$ cat src/rtl/alu_control_sequencer_if.sv
// -----------------------------------------------------------------------------
// alu_control_sequencer_if
//
// Purpose:
//   Bundles the signals between the hardwired control sequencer and the
//   datapath. The inputs are the instruction register contents and the memory
//   and stop handshakes. The outputs are the datapath control strobes and the
//   status flags.
//
// Modports:
//   master - the sequencer. It reads IR, Mem_ready and Stop, and drives the
//            strobes, register selects, ALU_op, Run and Illegal.
//   slave  - the datapath or stimulus side. It drives IR, Mem_ready and Stop,
//            and observes everything else.
//
// Signals:
//   IR        [31:0] instruction register (opcode IR[31:27], Ra/Rb/Rc below)
//   Mem_ready        memory has valid data on Mdatain this cycle
//   Stop             request to halt at the next instruction boundary
//   PCout .. Read    datapath strobes
//   Gra/Grb/Grc      register field select for the select-and-encode logic
//   Rin/Rout         write/drive the selected register
//   ALU_op    [3:0]  ALU operation code
//   Run              sequencing active
//   Illegal          one-cycle pulse on an undefined opcode
// -----------------------------------------------------------------------------
interface alu_control_sequencer_if;
    logic [31:0] IR;
    logic        Mem_ready;
    logic        Stop;

    logic        PCout;
    logic        Zlowout;
    logic        MDRout;
    logic        MARin;
    logic        Zin;
    logic        PCin;
    logic        MDRin;
    logic        IRin;
    logic        Yin;
    logic        IncPC;
    logic        Read;

    logic        Gra;
    logic        Grb;
    logic        Grc;
    logic        Rin;
    logic        Rout;

    logic [3:0]  ALU_op;
    logic        Run;
    logic        Illegal;

    modport master (
        input  IR, Mem_ready, Stop,
        output PCout, Zlowout, MDRout, MARin, Zin, PCin, MDRin, IRin, Yin,
               IncPC, Read, Gra, Grb, Grc, Rin, Rout, ALU_op, Run, Illegal
    );

    modport slave (
        output IR, Mem_ready, Stop,
        input  PCout, Zlowout, MDRout, MARin, Zin, PCin, MDRin, IRin, Yin,
               IncPC, Read, Gra, Grb, Grc, Rin, Rout, ALU_op, Run, Illegal
    );
endinterface

$ cat src/rtl/alu_control_sequencer.sv
// -----------------------------------------------------------------------------
// alu_control_sequencer
//
// Purpose:
//   Hardwired control unit for the simple register datapath. It fetches an
//   instruction in T0..T2, waiting on Mem_ready during T1. It decodes the
//   opcode held in IR at T3. For R-format ALU instructions it runs the
//   Rb -> Y, Rc op Y -> Z, Z -> Ra sequence in T3..T5. nop and halt are
//   handled at T3, and undefined opcodes raise a one-cycle Illegal pulse.
//   A Stop request is held pending and takes effect only at an instruction
//   boundary.
//
// Ports:
//   Clock    rising-edge system clock
//   Reset_n  asynchronous active-low reset; forces state RST and zeroes all
//            outputs without waiting for a clock edge
//   ctl      alu_control_sequencer_if.master
//            inputs : IR[31:0], Mem_ready, Stop
//            outputs: datapath strobes, Gra/Grb/Grc, Rin/Rout, ALU_op[3:0],
//                     Run, Illegal
//
// Parameters:
//   OPW      opcode field width, taken from the top of IR
//
// All outputs are decoded combinationally from the state, the wait flag and
// IR. None of them is registered.
// -----------------------------------------------------------------------------
module alu_control_sequencer #(
    parameter int OPW = 5
) (
    input  logic                     Clock,
    input  logic                     Reset_n,
    alu_control_sequencer_if.master  ctl
);

    // -------------------------------------------------------------------------
    // State encoding
    // -------------------------------------------------------------------------
    localparam logic [2:0] S_RST  = 3'd0;
    localparam logic [2:0] S_T0   = 3'd1;
    localparam logic [2:0] S_T1   = 3'd2;
    localparam logic [2:0] S_T2   = 3'd3;
    localparam logic [2:0] S_T3   = 3'd4;
    localparam logic [2:0] S_T4   = 3'd5;
    localparam logic [2:0] S_T5   = 3'd6;
    localparam logic [2:0] S_HALT = 3'd7;

    // -------------------------------------------------------------------------
    // Opcode map. The eight ALU instructions are contiguous, starting at
    // ALU_BASE. ALU_op is the offset from that base.
    // -------------------------------------------------------------------------
    localparam int             ALU_BASE = 3;
    localparam int             ALU_NUM  = 8;
    localparam logic [OPW-1:0] OP_NOP   = OPW'(26);
    localparam logic [OPW-1:0] OP_HALT  = OPW'(27);

    logic [2:0]         state_reg, state_next;
    logic               wait_reg, wait_next;        // set after the first T1 cycle
    logic               stop_pend_reg, stop_pend_next;

    logic [OPW-1:0]     opcode;
    logic [ALU_NUM-1:0] alu_hit;
    logic [3:0]         alu_code;
    logic               is_alu;
    logic               is_nop;
    logic               is_halt;
    logic               running;
    logic               unused_ir_bits;

    // -------------------------------------------------------------------------
    // Decode
    // -------------------------------------------------------------------------
    assign opcode = ctl.IR[31 -: OPW];

    // The register fields are consumed by the select-and-encode logic
    // downstream. This block only raises Gra/Grb/Grc, so the fields are not
    // used here.
    assign unused_ir_bits = ^ctl.IR[31-OPW:0];

    // Each ALU opcode gets its own one-hot match line.
    generate
        for (genvar gi = 0; gi < ALU_NUM; gi++) begin : g_alu_hit
            assign alu_hit[gi] = (opcode == OPW'(ALU_BASE + gi));
        end
    endgenerate

    always_comb begin
        alu_code = 4'd0;
        for (int i = 0; i < ALU_NUM; i++) begin
            if (alu_hit[i]) begin
                alu_code = 4'(i);
            end
        end
    end

    assign is_alu  = |alu_hit;
    assign is_nop  = (opcode == OP_NOP);
    assign is_halt = (opcode == OP_HALT);
    assign running = (state_reg == S_T0) || (state_reg == S_T1) ||
                     (state_reg == S_T2) || (state_reg == S_T3) ||
                     (state_reg == S_T4) || (state_reg == S_T5);

    // -------------------------------------------------------------------------
    // Next-state logic
    // -------------------------------------------------------------------------
    always_comb begin
        state_next     = state_reg;
        wait_next      = 1'b0;
        stop_pend_next = stop_pend_reg;

        // A Stop request is sticky. It only matters at an instruction
        // boundary, so a fetch in progress always completes.
        if (running && ctl.Stop) begin
            stop_pend_next = 1'b1;
        end

        case (state_reg)
            S_RST: state_next = S_T0;
            S_T0:  state_next = S_T1;
            S_T1: begin
                if (ctl.Mem_ready) begin
                    state_next = S_T2;
                end else begin
                    wait_next = 1'b1;
                end
            end
            S_T2:  state_next = S_T3;
            S_T3: begin
                if (is_alu) begin
                    state_next = S_T4;
                end else if (is_halt) begin
                    state_next = S_HALT;
                end else begin
                    // nop and undefined opcodes end the instruction here.
                    state_next = stop_pend_reg ? S_HALT : S_T0;
                end
            end
            S_T4:  state_next = S_T5;
            S_T5:  state_next = (stop_pend_reg || ctl.Stop) ? S_HALT : S_T0;
            S_HALT: state_next = S_HALT;
            default: state_next = S_RST;
        endcase
    end

    // -------------------------------------------------------------------------
    // State registers
    // -------------------------------------------------------------------------
    always_ff @(posedge Clock or negedge Reset_n) begin
        if (!Reset_n) begin
            state_reg     <= S_RST;
            wait_reg      <= 1'b0;
            stop_pend_reg <= 1'b0;
        end else begin
            state_reg     <= state_next;
            wait_reg      <= wait_next;
            stop_pend_reg <= stop_pend_next;
        end
    end

    // -------------------------------------------------------------------------
    // Output decode
    // -------------------------------------------------------------------------
    always_comb begin
        ctl.PCout   = 1'b0;
        ctl.Zlowout = 1'b0;
        ctl.MDRout  = 1'b0;
        ctl.MARin   = 1'b0;
        ctl.Zin     = 1'b0;
        ctl.PCin    = 1'b0;
        ctl.MDRin   = 1'b0;
        ctl.IRin    = 1'b0;
        ctl.Yin     = 1'b0;
        ctl.IncPC   = 1'b0;
        ctl.Read    = 1'b0;
        ctl.Gra     = 1'b0;
        ctl.Grb     = 1'b0;
        ctl.Grc     = 1'b0;
        ctl.Rin     = 1'b0;
        ctl.Rout    = 1'b0;
        ctl.ALU_op  = 4'd0;
        ctl.Run     = running;
        ctl.Illegal = 1'b0;

        case (state_reg)
            S_T0: begin
                // PC -> MAR, with PC+1 captured in Z.
                ctl.PCout = 1'b1;
                ctl.MARin = 1'b1;
                ctl.IncPC = 1'b1;
                ctl.Zin   = 1'b1;
            end
            S_T1: begin
                // PC is updated from Z once only. Wait cycles keep the memory
                // read alive without touching PC again.
                ctl.Zlowout = !wait_reg;
                ctl.PCin    = !wait_reg;
                ctl.Read    = 1'b1;
                ctl.MDRin   = 1'b1;
            end
            S_T2: begin
                ctl.MDRout = 1'b1;
                ctl.IRin   = 1'b1;
            end
            S_T3: begin
                if (is_alu) begin
                    ctl.Grb  = 1'b1;
                    ctl.Rout = 1'b1;
                    ctl.Yin  = 1'b1;
                end else if (!is_nop && !is_halt) begin
                    ctl.Illegal = 1'b1;
                end
            end
            S_T4: begin
                ctl.Grc    = 1'b1;
                ctl.Rout   = 1'b1;
                ctl.Zin    = 1'b1;
                ctl.ALU_op = alu_code;
            end
            S_T5: begin
                ctl.Zlowout = 1'b1;
                ctl.Gra     = 1'b1;
                ctl.Rin     = 1'b1;
            end
            default: begin
            end
        endcase
    end

endmodule
$ cat src/flat_wrapper.sv
// flat-port wrapper written by rule: the top's interface ports become plain ports
module alu_control_sequencer_flat 
#(
    parameter int OPW = 5
)
  (Clock, Reset_n, ctl_IR, ctl_Mem_ready, ctl_Stop, ctl_PCout, ctl_Zlowout, ctl_MDRout, ctl_MARin, ctl_Zin, ctl_PCin, ctl_MDRin, ctl_IRin, ctl_Yin, ctl_IncPC, ctl_Read, ctl_Gra, ctl_Grb, ctl_Grc, ctl_Rin, ctl_Rout, ctl_ALU_op, ctl_Run, ctl_Illegal);
  alu_control_sequencer_if ctl_i ();
  input  logic Clock;
  input  logic Reset_n;
  input wire logic [$bits(ctl_i.IR)-1:0] ctl_IR;
  input wire logic [$bits(ctl_i.Mem_ready)-1:0] ctl_Mem_ready;
  input wire logic [$bits(ctl_i.Stop)-1:0] ctl_Stop;
  output wire logic [$bits(ctl_i.PCout)-1:0] ctl_PCout;
  output wire logic [$bits(ctl_i.Zlowout)-1:0] ctl_Zlowout;
  output wire logic [$bits(ctl_i.MDRout)-1:0] ctl_MDRout;
  output wire logic [$bits(ctl_i.MARin)-1:0] ctl_MARin;
  output wire logic [$bits(ctl_i.Zin)-1:0] ctl_Zin;
  output wire logic [$bits(ctl_i.PCin)-1:0] ctl_PCin;
  output wire logic [$bits(ctl_i.MDRin)-1:0] ctl_MDRin;
  output wire logic [$bits(ctl_i.IRin)-1:0] ctl_IRin;
  output wire logic [$bits(ctl_i.Yin)-1:0] ctl_Yin;
  output wire logic [$bits(ctl_i.IncPC)-1:0] ctl_IncPC;
  output wire logic [$bits(ctl_i.Read)-1:0] ctl_Read;
  output wire logic [$bits(ctl_i.Gra)-1:0] ctl_Gra;
  output wire logic [$bits(ctl_i.Grb)-1:0] ctl_Grb;
  output wire logic [$bits(ctl_i.Grc)-1:0] ctl_Grc;
  output wire logic [$bits(ctl_i.Rin)-1:0] ctl_Rin;
  output wire logic [$bits(ctl_i.Rout)-1:0] ctl_Rout;
  output wire logic [$bits(ctl_i.ALU_op)-1:0] ctl_ALU_op;
  output wire logic [$bits(ctl_i.Run)-1:0] ctl_Run;
  output wire logic [$bits(ctl_i.Illegal)-1:0] ctl_Illegal;
  assign ctl_i.IR = ctl_IR;
  assign ctl_i.Mem_ready = ctl_Mem_ready;
  assign ctl_i.Stop = ctl_Stop;
  assign ctl_PCout = ctl_i.PCout;
  assign ctl_Zlowout = ctl_i.Zlowout;
  assign ctl_MDRout = ctl_i.MDRout;
  assign ctl_MARin = ctl_i.MARin;
  assign ctl_Zin = ctl_i.Zin;
  assign ctl_PCin = ctl_i.PCin;
  assign ctl_MDRin = ctl_i.MDRin;
  assign ctl_IRin = ctl_i.IRin;
  assign ctl_Yin = ctl_i.Yin;
  assign ctl_IncPC = ctl_i.IncPC;
  assign ctl_Read = ctl_i.Read;
  assign ctl_Gra = ctl_i.Gra;
  assign ctl_Grb = ctl_i.Grb;
  assign ctl_Grc = ctl_i.Grc;
  assign ctl_Rin = ctl_i.Rin;
  assign ctl_Rout = ctl_i.Rout;
  assign ctl_ALU_op = ctl_i.ALU_op;
  assign ctl_Run = ctl_i.Run;
  assign ctl_Illegal = ctl_i.Illegal;
  alu_control_sequencer #(.OPW(OPW)) u_core (.Clock(Clock), .Reset_n(Reset_n), .ctl(ctl_i));
endmodule
$ cat config.mk
export PLATFORM = asap7
export DESIGN_NAME = alu_control_sequencer_flat
export DESIGN_NICKNAME = d
export VERILOG_FILES = /design/src/rtl/alu_control_sequencer_if.sv /design/src/rtl/alu_control_sequencer.sv /design/src/flat_wrapper.sv
export SDC_FILE = /design/constraint.sdc
export NUM_CORES = 1
export LEC_CHECK = 0
export ABC_AREA = 1
export BUFFER_PORTS_ARGS = -buffer_cell BUFx2_ASAP7_75t_R
export CORE_UTILIZATION = 35
export CORNER = BC
export CTS_BUF_LIST = BUFx8_ASAP7_75t_R
export DETAILED_ROUTE_END_ITERATION = 8
export PLACE_DENSITY_LB_ADDON = 0.2
export SYNTH_ARGS = -nofsm -noshare
export SYNTH_HDL_FRONTEND = slang
export SYNTH_SLANG_ARGS = --single-unit
$ cat constraint.sdc
# times in ps, capacitances in fF
create_clock -name Clock -period 270 [get_ports Clock]
set_input_delay 40.5 -clock Clock [delete_from_list [all_inputs] [get_ports Clock]]
set_output_delay 40.5 -clock Clock [all_outputs]
set_load 2 [all_outputs]
==> results of run 1 <==
## cells in the mapped netlist
cell type    n
BUFx2        7
INVx1        7
NOR2x1       7
AOI21x1      6
NAND2x2      6
DFFASRHQNx1  5
INVx2        5
AO21x1       4
NAND2x1      4
AND3x1       3
AND2x2       2
INVx3        2
NAND3x1      2
OA211x2      2
OR3x2        2
AND3x4       1
AO21x2       1
AOI211x1     1
BUFx3        1
INVx4        1
OA21x2       1
OR3x4        1
TIEHIx1      1
TIELOx1      1
XOR2x2       1
## cell families (layout without fill, tap and decap cells)
family,count (synthesis),in the layout
XOR/XNOR,1,1
flip-flops,5,5
buffers and inverters,23,48
AND/OR/NAND/NOR,28,28
AO/OA/AOI/OAI,15,15
other,2,6
## final cells by class
cell class	count	area [µm²]	area share, %
clock buffer	3	0.525	4.52
clock inverter	1	0.0437	0.376
inverter	15	0.831	7.15
multi-input combinational	44	4.96	42.7
sequential	5	1.90	16.3
tap	34	0.991	8.53
tie	6	0.262	2.26
timing repair buffer	29	2.11	18.2
## worst max-delay path: stages, from the launching register on
cell and delay, ps:
DFFASRHQNx1 56, INVx3 13, OR3x2 31, INVx1 11, AOI21x1 14, INVx2 7, BUFx2 15
## stage by stage
step                      utilization [%]  power [µW]
final                                52.1         333
after global placement               49.5         271
after CTS                            52.1         336
after floorplan                         -         225
after detailed placement             49.5         272
after global routing                 52.1         346
## final timing paths
check / endpoint / slack, ps / cells after the start / startpoint
hold / removal: u_core.state_reg[0] / 5 / 1 / Reset_n
max in group asynchronous: u_core.state_reg[2] / 256 / 1 / Reset_n
min in group Clock: u_core.wait_reg / 19 / 2 / ctl_Mem_ready
setup reg to reg: u_core.state_reg[2] / 118 / 5 / u_core.state_reg[1]
setup / recovery: ctl_Rout / 51 / 6 / u_core.state_reg[1]
hold reg to reg: u_core.stop_pend_reg / 53 / 2 / u_core.stop_pend_reg
## power breakdown
part / internal [µW] / switching [µW] / total (µW)
Clock: 50.7 / 12.6 / 63.4
Sequential: 42.1 / 15.6 / 57.8
Combinational: 93.4 / 119 / 212
Total: 186 / 147 / 333
## per-layer routing
metal / part of all wire [%] / vias to the layer above
M7: 0 / -
M6: 0 / 0
M5: 6.5 / 0
M4: 5.2 / 17
M3: 44 / 37
M2: 44 / 323
M1: - / 275
==> results.json, run 1 <==
{
  "slew_headroom_pct": 86.2,
  "syn_area_um2": 8.37,
  "via_count": 652,
  "arrival_ps": 178,
  "drive_above_1_share_pct": 55.3,
  "hold_class": "primary input to asynchronous set/reset pin",
  "yosys.area.top_type": "DFFASRHQNx1",
  "grt.busiest_layer": "M2",
  "wire_per_inst_um": 1.12,
  "dieArea_um2": 47.5,
  "avgSynthCellArea_um2": 0.113,
  "pin_count": 58,
  "max_freq_ghz": 4.57,
  "rsz0062_at_grt": "no",
  "cts-buffers-inserted": 3,
  "synth.top_cells.by_area": "DFFASRHQNx1 23%, NAND2x2 10%, AOI21x1 8.4%",
  "p_per_area_nw_per_um2": 28700,
  "final_nets": 140,
  "area_delta_synth_final_pct": 38.8,
  "largest_reg_flops": 3,
  "critical_path_class": "flop to output pin",
  "n_antenna_cell": 0,
  "fin_skew_ps": 0.372,
  "drt_pre_antenna_iters": 2,
  "setup_violations": 0,
  "drv_cap": 0,
  "grt_pass1_vias": 682,
  "post-route-cell-area_um2": 11.6,
  "vias_per_cell": 4.76,
  "synthAdderAreaFrac_pct": 0,
  "die_h_um": 6.89,
  "route.m4.wl_um": 8,
  "tns_ps": 0,
  "synth_top_area_share_pct": 22.6,
  "crit_fanout": 6,
  "finalCriticalPeriod_ps": 219,
  "drc": 0,
  "cts_tree": "done",
  "gp_congestion": 0.465,
  "synth.distinct_cells": 25,
  "min_period_over_period_pct": 81.0,
  "pre_cts_ws_ps": 83.3,
  "cp-start-kind": "flop",
  "final_hold_viol_count": 0,
  "cts.clk_slew.worst_paths_ps": 7,
  "grt_overflow": 0,
  "place_hpwl_um": 142,
  "fin_ws_ps": 51.3,
  "fillers": 140,
  "drt_wl_total_um": 153,
  "dp.cells": 133,
  "crit_required_ps": 230,
  "row_count": 17,
  "cellLeakagePower_uw": 0.00676,
  "end_kind": "output pin",
  "htreeDepth": 1,
  "worst_slew_pin_slew_ps": 44.1,
  "fin_cells": 137,
  "core-area_um2": 22.3,
  "synth_warnings": 1,
  "yosys.area_share.simple_pct": 37.5,
  "ir_worst_vdd_mv": 9.46,
  "grtUsagem3_pct": 7.79,
  "clock-sinks": 5,
  "use_m2_pct": 9.18,
  "cts_resized": 0,
  "die_width_um": 6.89,
  "drt_iter0_drc": 12,
  "cts.hold.buffers_added": 0,
  "layout_common_cells": "29 x BUFx2, 8 x INVx1, 7 x NOR2x1",
  "grt_max_degree": 9,
  "initial_utilization_pct": 37.5,
  "grt_use_m4_pct": 1.20,
  "cts_setup_buffers": 0,
  "wl_m3_um": 67,
  "drt-m2-wl_um": 68,
  "synthCells": 74,
  "timing.final.max_slew_violations": 0,
  "grt_use_total_pct": 4.20,
  "status": "finished, final reports clean",
  "synth-seq-cells": 5,
  "synth.yosys.seq_area_share_pct": 22.6,
  "clk_latency_ps": 31,
  "synth_xor_area_share_pct": 1.92,
  "final_common_cell": "BUFx2",
  "cts-root-buf": "BUFx8",
  "synth_compound_area_share_pct": 19.9,
  "port_buffers": 29,
  "clk_path_buf_depth": 2,
  "placed_cell_area_um2": 11.1,
  "whs_ps": 5.35,
  "synth_comb_area_leader": "simple AND/OR/NAND/NOR gates",
  "grt_pass1_wl_um": 261,
  "antenna_left": 0
}
(Power assumes the default switching activity.)
==> inputs of run 2 (changes only) <==
- clock period: 270 -> 200 ps (I/O delays scaled with it)
==> results.json, run 2 (same netlist as run 1, synthesis figures left out) <==
{
  "status": "finished, final reports clean",
  "grt_use_total_pct": 4.35,
  "die_width_um": 6.89,
  "end_kind": "output pin",
  "largest_reg_flops": 3,
  "row_count": 17,
  "pre_cts_ws_ps": 23.8,
  "grt_max_degree": 9,
  "finalCriticalPeriod_ps": 197,
  "route.m4.wl_um": 9,
  "clk_path_buf_depth": 2,
  "cellLeakagePower_uw": 0.00741,
  "antenna_left": 0,
  "port_buffers": 29,
  "grt_pass1_vias": 713,
  "timing.final.max_slew_violations": 0,
  "seqPwrFrac_pct": 15.6,
  "drt_iter0_drc": 8,
  "cts-buffers-inserted": 3,
  "core-area_um2": 22.3,
  "clk_latency_ps": 31,
  "drt-m2-wl_um": 69,
  "initial_utilization_pct": 37.5,
  "final_common_cell": "BUFx2",
  "grt_overflow": 0,
  "final_core_util_pct": 55.1,
  "drc": 0,
  "critPathLaunch": "u_core.state_reg[0]",
  "worst-r2r-setup-slack_ps": 43,
  "arrival_ps": 167,
  "place_hpwl_um": 142,
  "max_freq_ghz": 5.07,
  "drt_pre_antenna_iters": 2,
  "final_hold_viol_count": 0,
  "dieArea_um2": 47.5,
  "n_antenna_cell": 0,
  "area_delta_synth_final_pct": 46.9,
  "wire_per_inst_um": 1.18,
  "fin_skew_ps": 0.374,
  "critical_path_class": "flop to output pin",
  "rr_startpoint": "u_core.state_reg[0]",
  "internal_power_uw": 282,
  "cts-root-buf": "BUFx8",
  "hold_class": "primary input to asynchronous set/reset pin",
  "htreeDepth": 1,
  "vias_per_cell": 4.79,
  "switching_share_pct": 42.4,
  "worst_slew_pin_slew_ps": 38.1,
  "cts.clk_slew.worst_paths_ps": 7,
  "fin_ws_ps": 2.69,
  "pin_count": 58,
  "die_h_um": 6.89,
  "min_period_over_period_pct": 98.7,
  "fillers": 138,
  "final_nets": 147,
  "clockPowerShare_pct": 17.5,
  "clock-sinks": 5,
  "switchingPower_uw": 208,
  "slew_headroom_pct": 88.1,
  "tns_ps": 0,
  "combPwrFrac_pct": 67.0,
  "cts_tree": "done",
  "gp_congestion": 0.465,
  "cp-start-kind": "flop",
  "wl_m3_um": 81,
  "layout_common_cells": "30 x BUFx2, 8 x INVx1, 7 x NOR2x1",
  "setup_violations": 0,
  "via_count": 690,
  "drive_above_1_share_pct": 59.1,
  "p_per_area_nw_per_um2": 39900,
  "drt_wl_total_um": 170,
  "grt_pass1_wl_um": 271,
  "whs_ps": 6.35,
  "ir_worst_vdd_mv": 14.3,
  "drv_cap": 0,
  "crit_required_ps": 170,
  "crit_fanout": 8
}
[run 2: changes by cell type in the layout (fill, tap and decap cells not counted), sizes merged]
cell | previous run | this run
BUF | 32 | 39
[run 2: final timing paths]
kind                                             end  depth (start not counted)
worst max-delay path                         ctl_Yin                          5
min in group Clock                   u_core.wait_reg                          2
max in group asynchronous        u_core.state_reg[2]                          2
worst min-delay path             u_core.state_reg[0]                          2
worst min register to register  u_core.stop_pend_reg                          2
worst max register to register   u_core.state_reg[2]                          6
[run 2: power groups by stage]
stage,Sequential [µW],Combinational [µW],Clock [µW]
6_report,76.4,328,85.6
3_5_place_dp,78.9,289,0
5_1_grt,77.2,343,88.2
4_1_cts,76.2,306,86.0
2_1_floorplan,76.6,227,0
3_3_place_gp,78.9,287,0
[run 2: layout make-up]
cell class	instances	area [µm²]	area share, %
Timing Repair Buffer	36	2.77	22.5
Inverter	15	0.831	6.76
Multi-Input combinational cell	44	4.97	40.5
Tap cell	34	0.991	8.07
Clock inverter	1	0.0437	0.356
Sequential cell	5	1.90	15.4
Tie cell	6	0.262	2.14
Clock buffer	3	0.525	4.27
[run 2: per-stage QoR]
stage | std cells | area, µm² | power (µW)
after floorplan | 78 | 8.54 | 304
after global placement | 133 | 11.1 | 366
after detailed placement | 133 | 11.1 | 368
after CTS | 141 | 12.0 | 468
after global routing | 144 | 12.3 | 509
final | 144 | 12.3 | 490
[run 2: critical path, stage by stage (launching register included)]
cell,delay (ps)
DFFASRHQNx1,51
INVx4,13
OR3x2,27
BUFx3,16
NOR2x1,10
BUFx2,17
[run 2: what timing repair did]
action | in CTS | in global routing
endpoints found under the setup margin | 3 | 6
pin swaps | 2 | 1
setup buffers | 3 | 3
hold endpoints to repair | 5 | 0
gates cloned | 0 | 0
hold buffers | 1 | 0
resized for setup | 0 | 1
[run 2: metal layers]
| layer | vias to the layer above | GRT usage [%] | part of all wire (%) |
|---|---|---|---|
| M1 | 289 | - | - |
| M2 | 345 | 9.18 | 41 |
| M3 | 39 | 8.51 | 48 |
| M4 | 17 | 1.11 | 5.3 |
| M5 | 0 | 2.45 | 5.9 |
| M6 | 0 | 0 | 0 |
| M7 | - | 0 | 0 |
==> inputs of run 3 (changes only) <==
- CORE_MARGIN: unset -> 0.75
==> results.json, run 3 (same netlist as run 1, synthesis figures left out) <==
{
  "drt-m2-wl_um": 55,
  "row_count": 17,
  "clock-sinks": 5,
  "drc": 0,
  "vias_per_cell": 4.81,
  "cts-buffers-inserted": 3,
  "pre_cts_ws_ps": 23.5,
  "fin_ws_ps": 4.98,
  "grt_pass1_vias": 700,
  "grt_max_degree": 9,
  "port_buffers": 29,
  "p_per_area_nw_per_um2": 39300,
  "drt_wl_total_um": 153,
  "drive_above_1_share_pct": 59.1,
  "grt_pass1_wl_um": 267,
  "n_antenna_cell": 0,
  "post-route-cell-area_um2": 12.3,
  "end_kind": "output pin",
  "cts.clk_slew.worst_paths_ps": 7,
  "final_common_cell": "BUFx2",
  "ir_worst_vdd_mv": 14.3,
  "crit_required_ps": 170,
  "cellLeakagePower_uw": 0.00749,
  "largest_reg_flops": 3,
  "area_delta_synth_final_pct": 46.7,
  "via_count": 692,
  "core-area_um2": 22.3,
  "clk_path_buf_depth": 2,
  "routed.top_layer": "M5",
  "arrival_ps": 165,
  "grt_use_total_pct": 5.01,
  "wl_m3_um": 75,
  "worst_slew_pin_slew_ps": 32.2,
  "cts_tree": "done",
  "dieArea_um2": 40.8,
  "pin_count": 58,
  "wire_per_inst_um": 1.06,
  "final_hold_viol_count": 0,
  "status": "finished, final reports clean",
  "drv_cap": 0,
  "final_core_util_pct": 55.0,
  "max_freq_ghz": 5.13,
  "drt_iter0_drc": 28,
  "setup_violations": 0,
  "slew_headroom_pct": 89.9,
  "htreeDepth": 1,
  "cp-start-kind": "flop",
  "critical_path_class": "flop to output pin",
  "min_period_over_period_pct": 97.5,
  "final_nets": 147,
  "drt_pre_antenna_iters": 2,
  "route.m4.wl_um": 11,
  "hold_class": "primary input to asynchronous set/reset pin",
  "placed_cell_area_um2": 11.1,
  "fillers": 148,
  "gp_congestion": 0.523,
  "die_h_um": 6.39,
  "grt_overflow": 0,
  "clk_latency_ps": 31,
  "fin_skew_ps": 0.408,
  "layout_common_cells": "27 x BUFx2, 9 x BUFx3, 8 x INVx1",
  "timing.final.max_slew_violations": 0,
  "crit_fanout": 3,
  "rsz0062_at_grt": "yes",
  "antenna_left": 0,
  "place_hpwl_um": 136,
  "die_width_um": 6.39,
  "cts-root-buf": "BUFx8",
  "initial_utilization_pct": 37.5,
  "finalCriticalPeriod_ps": 195
}
[run 3: cell types whose count changed in the layout (fill, tap and decap cells not counted)]
cell / previous run / this run
BUFx3: 5 / 9
BUFx2: 30 / 27
BUFx6f: 1 / 0
[run 3: worst max-delay path, cell delays in order (launching register included)]
cell	delay [ps]
DFFASRHQNx1	42
BUFx3	17
INVx3	7
OR3x2	25
BUFx3	16
NOR2x1	11
BUFx3	15
[run 3: power by group]
part	internal (µW)	switching [µW]
Sequential	56.8	13.6
Combinational	153	174
Clock	68.5	17.5
Total	278	205
[run 3: timing repair]
action	CTS	global route
setup buffers	4	2
hold buffers	1	0
resized for setup	0	4
endpoints found under the setup margin	2	6
pin swaps	1	2
endpoints found under the hold margin	5	0
gates cloned	0	0
[run 3: metrics by stage]
step / cells / setup TNS (ps) / power, µW / hold slack, ps
2_1_floorplan: 78 / 0 / 304 / 13.1
3_3_place_gp: 133 / 0 / 365 / 30.5
3_5_place_dp: 133 / 0 / 366 / 30.3
4_1_cts: 142 / 0 / 474 / 6.27
5_1_grt: 144 / -2.56 / 503 / 6.86
6_report: 144 / 0 / 483 / 6.04
[run 3: per-layer routing]
layer / track usage [%] / vias up
M5: 2.98 / 0
M1: - / 289
M3: 9.22 / 39
M6: 0 / 0
M7: 0 / -
M2: 10.6 / 340
M4: 1.95 / 24
[run 3: path summary, 6_finish.rpt]
check	depth (start not counted)	startpoint	endpoint	slack, ps
worst max-delay path	6	u_core.state_reg[1]	ctl_Yin	5
worst min-delay path	2	Reset_n	u_core.wait_reg	6
worst max register to register	7	u_core.state_reg[1]	u_core.state_reg[2]	46
worst min register to register	2	u_core.stop_pend_reg	u_core.stop_pend_reg	54
max in group asynchronous	2	Reset_n	u_core.state_reg[2]	185
min in group Clock	2	ctl_Mem_ready	u_core.wait_reg	7
[run 3: cell type report]
| class | instances | area [µm²] | area share, % |
|---|---|---|---|
| clock inverter | 1 | 0.0437 | 0.356 |
| tap | 34 | 0.991 | 8.08 |
| inverter | 15 | 0.831 | 6.77 |
| tie | 6 | 0.262 | 2.14 |
| sequential | 5 | 1.90 | 15.4 |
| multi-input combinational | 44 | 4.97 | 40.5 |
| timing repair buffer | 36 | 2.76 | 22.4 |
| clock buffer | 3 | 0.525 | 4.28 |
